## src/rtl/up_down_counter_mod.sv

```systemverilog
// Up/down counter with runtime modulus (0..limit), step size, parallel load,
// synchronous clear and wrap/saturate selection; registered wrap/sat pulses.
module up_down_counter_mod #(
    parameter int BITS      = 8,
    parameter int STEP_BITS = 4
) (
    input  logic                 clk,
    input  logic                 reset_n,
    input  logic                 enable,
    input  logic                 up,
    input  logic [STEP_BITS-1:0] step,
    input  logic [BITS-1:0]      limit,
    input  logic                 saturate,
    input  logic                 clear,
    input  logic                 load,
    input  logic [BITS-1:0]      load_val,
    output logic [BITS-1:0]      Q,
    output logic                 wrap_pulse,
    output logic                 sat_pulse,
    output logic                 at_max,
    output logic                 at_zero
);

    localparam int W = BITS + 1;

    logic [BITS-1:0] r_q;
    logic            r_wrap;
    logic            r_sat;

    logic [W-1:0]    w_q, w_lim, w_lim1, w_step, w_sum, w_nxt;
    logic [BITS-1:0] w_load;
    logic            w_nwrap, w_nsat;

    // One extra bit of headroom so Q+step and Q+limit+1 never overflow.
    assign w_q    = {1'b0, r_q};
    assign w_lim  = {1'b0, limit};
    assign w_lim1 = w_lim + W'(1);
    assign w_step = W'(step);
    assign w_sum  = w_q + w_step;
    assign w_load = (load_val > limit) ? limit : load_val;

    always_comb begin
        w_nxt   = w_q;
        w_nwrap = 1'b0;
        w_nsat  = 1'b0;
        if (w_q > w_lim) begin
            // limit was lowered below Q: pull back silently, ignore step
            w_nxt = w_lim;
        end else if (w_step != '0) begin
            if (up) begin
                if (w_sum <= w_lim) begin
                    w_nxt = w_sum;
                end else if (saturate) begin
                    w_nxt  = w_lim;
                    w_nsat = 1'b1;
                end else begin
                    w_nwrap = 1'b1;
                    w_nxt   = (w_step <= w_lim1) ? (w_sum - w_lim1) : '0;
                end
            end else begin
                if (w_step <= w_q) begin
                    w_nxt = w_q - w_step;
                end else if (saturate) begin
                    w_nxt  = '0;
                    w_nsat = 1'b1;
                end else begin
                    w_nwrap = 1'b1;
                    w_nxt   = (w_step <= w_lim1) ? (w_q + w_lim1 - w_step) : w_lim;
                end
            end
        end
    end

    always_ff @(posedge clk or negedge reset_n) begin
        if (!reset_n) begin
            r_q    <= '0;
            r_wrap <= 1'b0;
            r_sat  <= 1'b0;
        end else if (clear) begin
            r_q    <= '0;
            r_wrap <= 1'b0;
            r_sat  <= 1'b0;
        end else if (load) begin
            r_q    <= w_load;
            r_wrap <= 1'b0;
            r_sat  <= 1'b0;
        end else if (enable) begin
            r_q    <= w_nxt[BITS-1:0];
            r_wrap <= w_nwrap;
            r_sat  <= w_nsat;
        end else begin
            r_wrap <= 1'b0;
            r_sat  <= 1'b0;
        end
    end

    assign Q          = r_q;
    assign wrap_pulse = r_wrap;
    assign sat_pulse  = r_sat;
    assign at_max     = (r_q == limit);
    assign at_zero    = (r_q == '0);

endmodule

```

## config.mk

```make
export PLATFORM = ihp-sg13g2
export DESIGN_NAME = up_down_counter_mod
export DESIGN_NICKNAME = d
export VERILOG_FILES = /design/src/rtl/up_down_counter_mod.sv
export SDC_FILE = /design/constraint.sdc
export NUM_CORES = 1
export LEC_CHECK = 0
export BUFFER_PORTS_ARGS = -buffer_cell sg13g2_buf_2
export CAP_MARGIN = 5
export CORE_ASPECT_RATIO = 0.75
export CORE_MARGIN = 25
export CORE_UTILIZATION = 43
export CTS_BUF_LIST = sg13g2_buf_16
export CTS_CLUSTER_SIZE = 7
export DETAILED_ROUTE_END_ITERATION = 7
export GPL_TIMING_DRIVEN = 0
export MAX_ROUTING_LAYER = Metal4
export RECOVER_POWER = 100
export SETUP_SLACK_MARGIN = 0.02
export SYNTH_ARGS = -nofsm -noshare
export SYNTH_HDL_FRONTEND = slang
export SYNTH_SLANG_ARGS = --single-unit
```

## constraint.sdc

```tcl
create_clock -name clk -period 3.64 [get_ports clk]
set_input_delay 1.092 -clock clk [delete_from_list [all_inputs] [get_ports clk]]
set_output_delay 1.092 -clock clk [all_outputs]
set_load 0.05 [all_outputs]
```

==> impl_metrics.ini, run 1 <==
[worst_setup_path]
path_class = primary input to flip-flop
endpoint = Q[4]
reg2reg_to = Q[0]
crit_arrival_ps = 3470
reg2reg_depth = 18
end_kind = flip-flop
startpoint = step[1]
critPathBufInv = 6
crit_slowest_cell = a221oi_1
cp.depth = 17
setup.worst_path.start_class = primary input
crit_chain = buf_4 -> xnor2_1 -> buf_4 -> buf_1 -> or3_1 -> a221oi_1 -> a221oi_1 -> or4_1 -> a21oi_1 -> o21ai_1 -> a221oi_1 -> buf_4 -> buf_8 -> buf_1 -> a21oi_1 -> o21ai_1 -> a21oi_1
rr_startpoint = Q[1]
cp.required_ps = 3630
reg2reg_slack_ps = 830
cp_top_family = compound AO/OA/AOI/OAI gates
critPathMaxFanout = 8
cpPeakStageDelay_ps = 210

[timing]
slew_violations = 0
fin_crit_sh_pct = 95.5
clock_skew_ps = 0.879
fin_tns_setup_ps = 0
drv_fanout = 0
worstMarginPinSlew_ps = 446
fmax_ghz = 0.288
slew_headroom_pct = 82.2
fin_crit_ps = 3480
rsz0062_at_grt = false
finalSetupViolCount = 0
hold_violations = 0

[drt]
vias = 4031
wl_metal2_um = 7140
drtPass1Iterations = 4
wire_per_inst_um = 28.3
drt_iter0_drc = 278
ant_nets = 0
wl_metal4_um = 633
drc_errors = 0
dr_wl_metal3_um = 9020
routed_wl_um = 16800
routed_via_density = 6.79

[cts]
postCtsResizedCells = 0
tritoncts = done
htree_levels = 1
cts.clk_slew.worst_paths_ps = 20
cts_buffers = 3
cts_max_path_buffers = 2
cts_setup_buffers = 0
clock-root-buffer = buf_16
holdBufCountCts = 0
cts_sinks = 10
clock_latency_ps = 120

[placement]
gp_congestion = 0.714
dpl.hpwl_um = 14200
dpl.cell_count = 591
io_buffer_count = 29

[floorplan]
die_w_um = 182
die_y_um = 149
core_area_um2 = 12500
fp-row-count = 25
die-area_um2 = 27200
taps = 0
io-pin-count = 39
start_util_pct = 45.4

[logic_synthesis]
synth.area.top_cells = dfrbpq_1, xnor2_1, o21ai_1
syn-instance-count = 529
ys_seq_area_share_pct = 8.66
syn_avg_cell_area_um2 = 10.7
synth_fp_nets = 556
synth_area_um2 = 5660
synth_seq_cells = 10
yosys.area_share.simple_pct = 38.6
synthTopCellsByCount = nand2_1, nor2_1, o21ai_1
synth_mux_area_share_pct = 4.17
ys.flop_type = dfrbpq_1
synth_top_cell_by_area = dfrbpq_1
yosys_warnings = 1
synth_top_area_share_pct = 8.66
synth-compound-area-share_pct = 27.6
synth-xor-area-share_pct = 9.49
synth_comb_area_leader = simple AND/OR/NAND/NOR gates
synth.distinct_cells = 32

[global_route]
antenna_found_initial = 0
gr-total-overflow = 0
grt_util_all_layers_pct = 11.4
grt_pass1_wl_um = 26400
grt_pass1_vias = 4083
grt_max_degree = 9

[pwr]
p_sw_mw = 0.384
pwr-share-comb_pct = 63.6
p_leak_nw = 406
p_total_mw = 0.890
power.internal_mw = 0.506
pwr-share-seq_pct = 19.2
pwr-share-clk_pct = 17.3
swShare_pct = 43.1
ir_drop_mv = 0.943
powerDensity_nw_per_um2 = 142

[cells_and_area]
fill_cells = 822
nets = 623
drive_gt1_share_pct = 7.91
multi_input_area_um2 = 4510
num_antenna_cells = 0
seqCellArea_um2 = 490
final_cell_count_no_fill = 594
area_growth_pct = 10.6

[flow_run]
cap_violations = 0

[status]
status = finished clean

[worst_hold_path]
hp-class = flip-flop to flip-flop
## per-layer routing
layer	up-vias	share of wire (%)	track usage, %
Metal1	2000	-	-
Metal2	1880	43	17.3
Metal3	151	54	15.4
Metal4	0	3.8	0.218
Metal5	-	0	-
## cell type report
| type | instances | area share, % |
|---|---|---|
| plain buffers | 46 | 7.63 |
| repair buffers | 62 | 7.65 |
| inverters | 30 | 2.61 |
| multi-input cells | 443 | 72.1 |
| clock buffers | 3 | 2.17 |
| flip-flops and latches | 10 | 7.83 |
## state kept, by name, summed over array words and instances, names as in the netlist
| signal | count |
|---|---|
| Q | 8 |
| sat_pulse | 1 |
| wrap_pulse | 1 |
## worst min path at each step
stage	to	slack (ps)	start	depth (start not counted)
2_1_floorplan	Q[3]	580	Q[3]	3
3_3_place_gp	Q[7]	480	Q[7]	3
3_5_place_dp	Q[7]	410	Q[7]	3
4_1_cts	Q[7]	420	Q[7]	3
5_1_grt	Q[7]	450	Q[7]	3
6_report	Q[7]	420	Q[7]	3
## tightest hold or removal path, cell delays in order, from the launching register on
cell      delay [ps]
dfrbpq_1         170
buf_2             90
a22oi_1           80
o21ai_1           50
## logic make-up (layout without fill, tap and decap cells)
group	Yosys count	count (layout)
AO/OA/AOI/OAI	147	147
XOR/XNOR	37	37
buffers and inverters	76	141
flip-flops	10	10
multiplexers	13	13
AND/OR/NAND/NOR	246	246
## stage by stage
stage	util (%)	setup slack [ps]	instance area [µm²]	hold slack, ps
after floorplan	-	568	5660	579
after global placement	47.5	353	5920	475
after detailed placement	49.4	156	6160	413
after CTS	50.5	276	6300	421
after global routing	50.2	29.8	6260	451
final	50.2	164	6260	421
## cells in the final DEF (no fill, tap or decap), types with 2 or more instances in the layout
cell and n:
buf_1 68, a22oi_1 12, nor4_1 8, dfrbpq_1 10, inv_1 30, nor3_1 22
a221oi_1 25, or3_1 7, nand3b_1 4, or4_1 5, buf_16 3, nand2_1 52
o21ai_1 48, xnor2_1 32, mux2_1 13, or2_1 11, nor2b_1 10, a21oi_1 45
nor2_1 52, and4_1 5, nand3_1 21, buf_2 25, buf_4 13, and2_1 17
nand4_1 10, nand2b_1 18, buf_8 2, a21o_1 15, and3_1 2, xor2_1 5
a21oi_2 2
## power groups by stage
stage	combinational (mW)	clock (mW)	sequential, mW
detailed placement	0.553	0	0.172
finish	0.566	0.154	0.171
global placement	0.523	0	0.172
global route	0.615	0.159	0.172
floorplan	0.391	0	0.190
CTS	0.556	0.154	0.171
No activity file was read; power rests on OpenSTA's default activity.
==> run 2: changes to the inputs <==
--- a/config.mk
+++ b/config.mk
@@ -11,3 +11,3 @@
 export CORE_MARGIN = 25
-export CORE_UTILIZATION = 43
+export CORE_UTILIZATION = 55
 export CTS_BUF_LIST = sg13g2_buf_16
@@ -17,2 +17,3 @@
 export MAX_ROUTING_LAYER = Metal4
+export PLACE_DENSITY = 0.74
 export RECOVER_POWER = 100
--- a/constraint.sdc
+++ b/constraint.sdc
@@ -3,2 +3,2 @@
 set_output_delay 1.092 -clock clk [all_outputs]
-set_load 0.05 [all_outputs]
+set_load 0.01 [all_outputs]
==> run 2 against run 1 <==
Net effect: clock power hardly changed; highest routed layer unchanged; flip-flop and latch count stayed put; critical path type unchanged; register-to-register slack better by 20 ps; global-route usage is 1.0 points higher.
==> impl_metrics.ini, run 2 (same netlist as run 1, synthesis figures left out) <==
[drt]
drc_errors = 0
dr_wl_metal3_um = 8280
wire_per_inst_um = 26.8
wl_metal4_um = 878
vias = 4112
routed_via_density = 6.90
drt_iter0_drc = 419
wl_metal2_um = 6830
drtPass1Iterations = 5
ant_nets = 0
routed_wl_um = 16000

[floorplan]
die_y_um = 138
die_w_um = 167
start_util_pct = 58.3
taps = 0
die-area_um2 = 23000
fp-row-count = 22
io-pin-count = 39
core_area_um2 = 9700

[cts]
holdBufCountCts = 0
cts_max_path_buffers = 2
cts_buffers = 3
cts_setup_buffers = 0
clock_latency_ps = 120
postCtsResizedCells = 0
cts_sinks = 10
clock-root-buffer = buf_16
htree_levels = 1
cts.clk_slew.worst_paths_ps = 20
tritoncts = done

[worst_setup_path]
rr_startpoint = Q[1]
reg2reg_depth = 17
cp.required_ps = 3620
reg2reg_slack_ps = 850
startpoint = step[3]
path_class = primary input to flip-flop
crit_arrival_ps = 3470
setup.worst_path.start_class = primary input
end_kind = flip-flop
critPathMaxFanout = 8
reg2reg_to = Q[0]

[timing]
clock_skew_ps = 0.203
fin_crit_ps = 3490
finalSetupViolCount = 0
rsz0062_at_grt = false
fmax_ghz = 0.286
fin_tns_setup_ps = 0
drv_fanout = 0
fin_crit_sh_pct = 96.0
worstMarginPinSlew_ps = 458
hold_violations = 0
slew_violations = 0
slew_headroom_pct = 81.7
fin_ws_ps = 147

[pwr]
swShare_pct = 41.6
p_leak_nw = 236
ir_drop_mv = 2.03
pwr-share-comb_pct = 62.7
pwr-share-seq_pct = 19.7
power.internal_mw = 0.505
powerDensity_nw_per_um2 = 138
pwr-share-clk_pct = 17.6
p_sw_mw = 0.360

[placement]
dpl.hpwl_um = 13500
gp_congestion = 0.633
io_buffer_count = 29
placed_cell_area_um2 = 6160
place_ws_ps = 147

[status]
status = finished clean

[flow_run]
cap_violations = 0

[cells_and_area]
num_antenna_cells = 0
largest_reg_flops = 8
area_growth_pct = 10.9
final_cell_area_um2 = 6270
final_common_cell = buf_1
final_cell_mix = buf_1, nor2_1, nand2_1
nets = 625
drive_gt1_share_pct = 7.55

[worst_hold_path]
hold_start = Q[5]
hold_end = Q[5]
hp-class = flip-flop to flip-flop
whs_path_depth = 3

[global_route]
grt_use_metal2_pct = 19.3
grt_pass1_wl_um = 25100
grt_max_degree = 9
gr-usage-metal3_pct = 16.7
antenna_found_initial = 0
grt_pass1_vias = 4038
grt.busiest_layer = Metal2
grt_util_all_layers_pct = 12.4
gr-total-overflow = 0
grt_util_metal4_pct = 0.0577
## run 2: changes by cell type in the layout (fill, tap and decap cells not counted)
cell | previous run | this run
buf_1 | 68 | 71
buf_4 | 13 | 10
buf_8 | 2 | 3
dlygate4sd2_1 | 0 | 1
## run 2: final cells by class
cell class	instances	area, µm²
multi-input cells	443	4510
inverters	30	163
clock buffers	3	136
plain buffers	46	477
repair buffers	64	495
fillers	574	3430
flip-flops and latches	10	490
## run 2: worst max-delay path by stage
| stage | endpoint | cells after the start |
|---|---|---|
| after floorplan | Q[1] | 13 |
| after global placement | at_max | 6 |
| after detailed placement | Q[3] | 16 |
| after CTS | Q[3] | 16 |
| after global routing | Q[3] | 16 |
| final | Q[3] | 16 |
## run 2: metal layers
layer	vias to the layer above	share of wire, %
Metal5	-	0
Metal4	0	5.5
Metal3	232	52
Metal2	1876	43
Metal1	2004	-
## run 2: worst max-delay path: stages
cell,delay (ps)
buf_4,80
buf_1,220
nor2_1,90
or4_1,280
a21o_1,200
mux2_1,170
or4_1,220
a21oi_1,110
o21ai_1,80
a221oi_1,180
buf_4,180
buf_8,90
buf_1,150
a21oi_1,100
a21o_1,130
o21ai_1,110
## run 2: power by group through the flow
stage          combinational (mW)  clock (mW)  sequential (mW)
2_1_floorplan               0.388           0            0.173
5_1_grt                     0.585       0.157            0.172
3_3_place_gp                0.496           0            0.171
4_1_cts                     0.529       0.154            0.171
3_5_place_dp                0.527           0            0.172
6_report                    0.542       0.152            0.170
## run 2: through the flow
| step | std cells | total power [mW] | util, % | hold slack, ps |
|---|---|---|---|---|
| 2_1_floorplan | 529 | 0.561 | - | 442 |
| 3_3_place_gp | 558 | 0.667 | 61.0 | 467 |
| 3_5_place_dp | 591 | 0.699 | 63.5 | 410 |
| 4_1_cts | 594 | 0.854 | 64.9 | 423 |
| 5_1_grt | 596 | 0.914 | 64.7 | 464 |
| 6_report | 596 | 0.865 | 64.7 | 414 |
==> run 3: changes to the inputs <==
Settings changed: MAX_ROUTING_LAYER Metal4 to unset, PLACE_DENSITY 0.74 to 0.76.
Clock period 3.64 ns to 3.8 ns, I/O delays scaled along.
==> run 3 against run 2 <==
Net effect: wire length is 1.3% lower; clock power fell by 4%; combinational power decreased by 5.2%; sequential share of layout area barely moved; clock skew barely moved; first-iteration DRC count down 5.5%; final cell count fell by 0.34%; largest cell class unchanged; largest power group unchanged.
==> impl_metrics.ini, run 3 (same netlist as run 1, synthesis figures left out) <==
[status]
status = finished clean

[cts]
htree_levels = 1
cts_max_path_buffers = 2
cts.clk_slew.worst_paths_ps = 20
clock-root-buffer = buf_16
holdBufCountCts = 0
clock_latency_ps = 120
postCtsResizedCells = 0
cts_sinks = 10
tritoncts = done
cts_setup_buffers = 0
cts_buffers = 3

[floorplan]
fp-row-count = 22
die_y_um = 138
die-area_um2 = 23000
start_util_pct = 58.3
io-pin-count = 39
taps = 0
die_w_um = 167
core_area_um2 = 9700

[placement]
dpl.cell_count = 591
io_buffer_count = 29
placed_cell_area_um2 = 6160
dpl.hpwl_um = 13300
gp_congestion = 0.532

[pwr]
pwr-share-seq_pct = 19.8
p_leak_nw = 240
pwr-share-comb_pct = 62.4
ir_drop_mv = 1.92
pwr-share-clk_pct = 17.7
swShare_pct = 41.6
p_sw_mw = 0.342
powerDensity_nw_per_um2 = 132
power.internal_mw = 0.480

[cells_and_area]
final_cell_count_no_fill = 594
multi_input_area_um2 = 4510
drive_gt1_share_pct = 7.41
fill_cells = 578
final_cell_area_um2 = 6240
largest_reg_flops = 8
nets = 623
num_antenna_cells = 0
seqCellArea_um2 = 490
area_growth_pct = 10.4
final_common_cell = buf_1
final_cell_mix = buf_1, nor2_1, nand2_1

[drt]
drc_errors = 0
wire_per_inst_um = 26.6
routed_wl_um = 15800
drtPass1Iterations = 5
ant_nets = 0
routed_via_density = 6.98
vias = 4144
drt_iter0_drc = 396

[global_route]
antenna_found_initial = 0
grt_max_degree = 9
gr-total-overflow = 0
grt_util_all_layers_pct = 8.98
grt_pass1_vias = 3973
grt_pass1_wl_um = 25200

[timing]
finalSetupViolCount = 0
rsz0062_at_grt = false
drv_fanout = 0
hold_violations = 0
slew_violations = 0
fin_crit_ps = 3540
timing.hold.ws_ps = 421
worstMarginPinSlew_ps = 414
slew_headroom_pct = 83.5
clock_skew_ps = 0.351
fmax_ghz = 0.283
fin_tns_setup_ps = 0
fin_crit_sh_pct = 93.1

[worst_setup_path]
setup.worst_path.start_class = primary input
end_kind = flip-flop
path_class = primary input to flip-flop
cp.required_ps = 3790
critPathMaxFanout = 8
crit_arrival_ps = 3530

[worst_hold_path]
hp-class = flip-flop to flip-flop

[flow_run]
cap_violations = 0
-- run 3: cell types whose count changed in the layout (fill, tap and decap cells not counted), sizes merged --
cell  before  now
buf      112  110
-- run 3: layout make-up --
cell class	count	area share, %
multi-input combinational	443	72.3
buffer	46	7.38
timing repair buffer	62	7.70
sequential	10	7.85
inverter	30	2.62
clock buffer	3	2.18
-- run 3: power groups by stage --
stage / sequential [mW] / combinational (mW) / clock (mW)
2_1_floorplan: 0.166 / 0.372 / 0
3_3_place_gp: 0.164 / 0.474 / 0
3_5_place_dp: 0.165 / 0.505 / 0
4_1_cts: 0.164 / 0.507 / 0.147
5_1_grt: 0.165 / 0.558 / 0.151
6_report: 0.163 / 0.514 / 0.146
-- run 3: worst max-delay path, stage by stage --
cell and delay, ps:
buf_4 80, buf_1 200, nor2_1 80, or4_1 270
a21o_1 190, mux2_1 170, or4_1 210, a21oi_1 140
o21ai_1 90, a221oi_1 160, buf_4 160, buf_1 110
buf_1 170, a21oi_1 100, o21ai_1 160, a21oi_1 100
-- run 3: metal layers --
metal / GRT usage [%] / routed length (µm) / share of wire (%) / vias up
Metal2: 19.9 / 6660 / 42 / 1890
Metal4: 0.0962 / 999 / 6.3 / 11
Metal1: - / - / - / 2006
Metal5: 0 / 77 / 0.49 / -
Metal3: 16.3 / 8040 / 51 / 237
-- run 3: worst paths after layout --
| check | slack (ps) | depth (start not counted) | endpoint | startpoint |
|---|---|---|---|---|
| worst min register to register | 420 | 3 | Q[7] | Q[7] |
| min in group asynchronous | 1230 | 1 | wrap_pulse | reset_n |
| max in group asynchronous | 2270 | 2 | Q[5] | reset_n |
| worst max-delay path | 260 | 16 | Q[4] | step[3] |
| worst min-delay path | 420 | 3 | Q[7] | Q[7] |
| worst max register to register | 920 | 18 | Q[0] | Q[1] |
-- run 3: metrics by stage --
| stage | util (%) | power (mW) | setup slack [ps] |
|---|---|---|---|
| after floorplan | - | 0.537 | 870 |
| after global placement | 61.0 | 0.638 | 512 |
| after detailed placement | 63.5 | 0.669 | 294 |
| after CTS | 64.9 | 0.818 | 417 |
| after global routing | 64.4 | 0.873 | 138 |
| final | 64.4 | 0.823 | 262 |
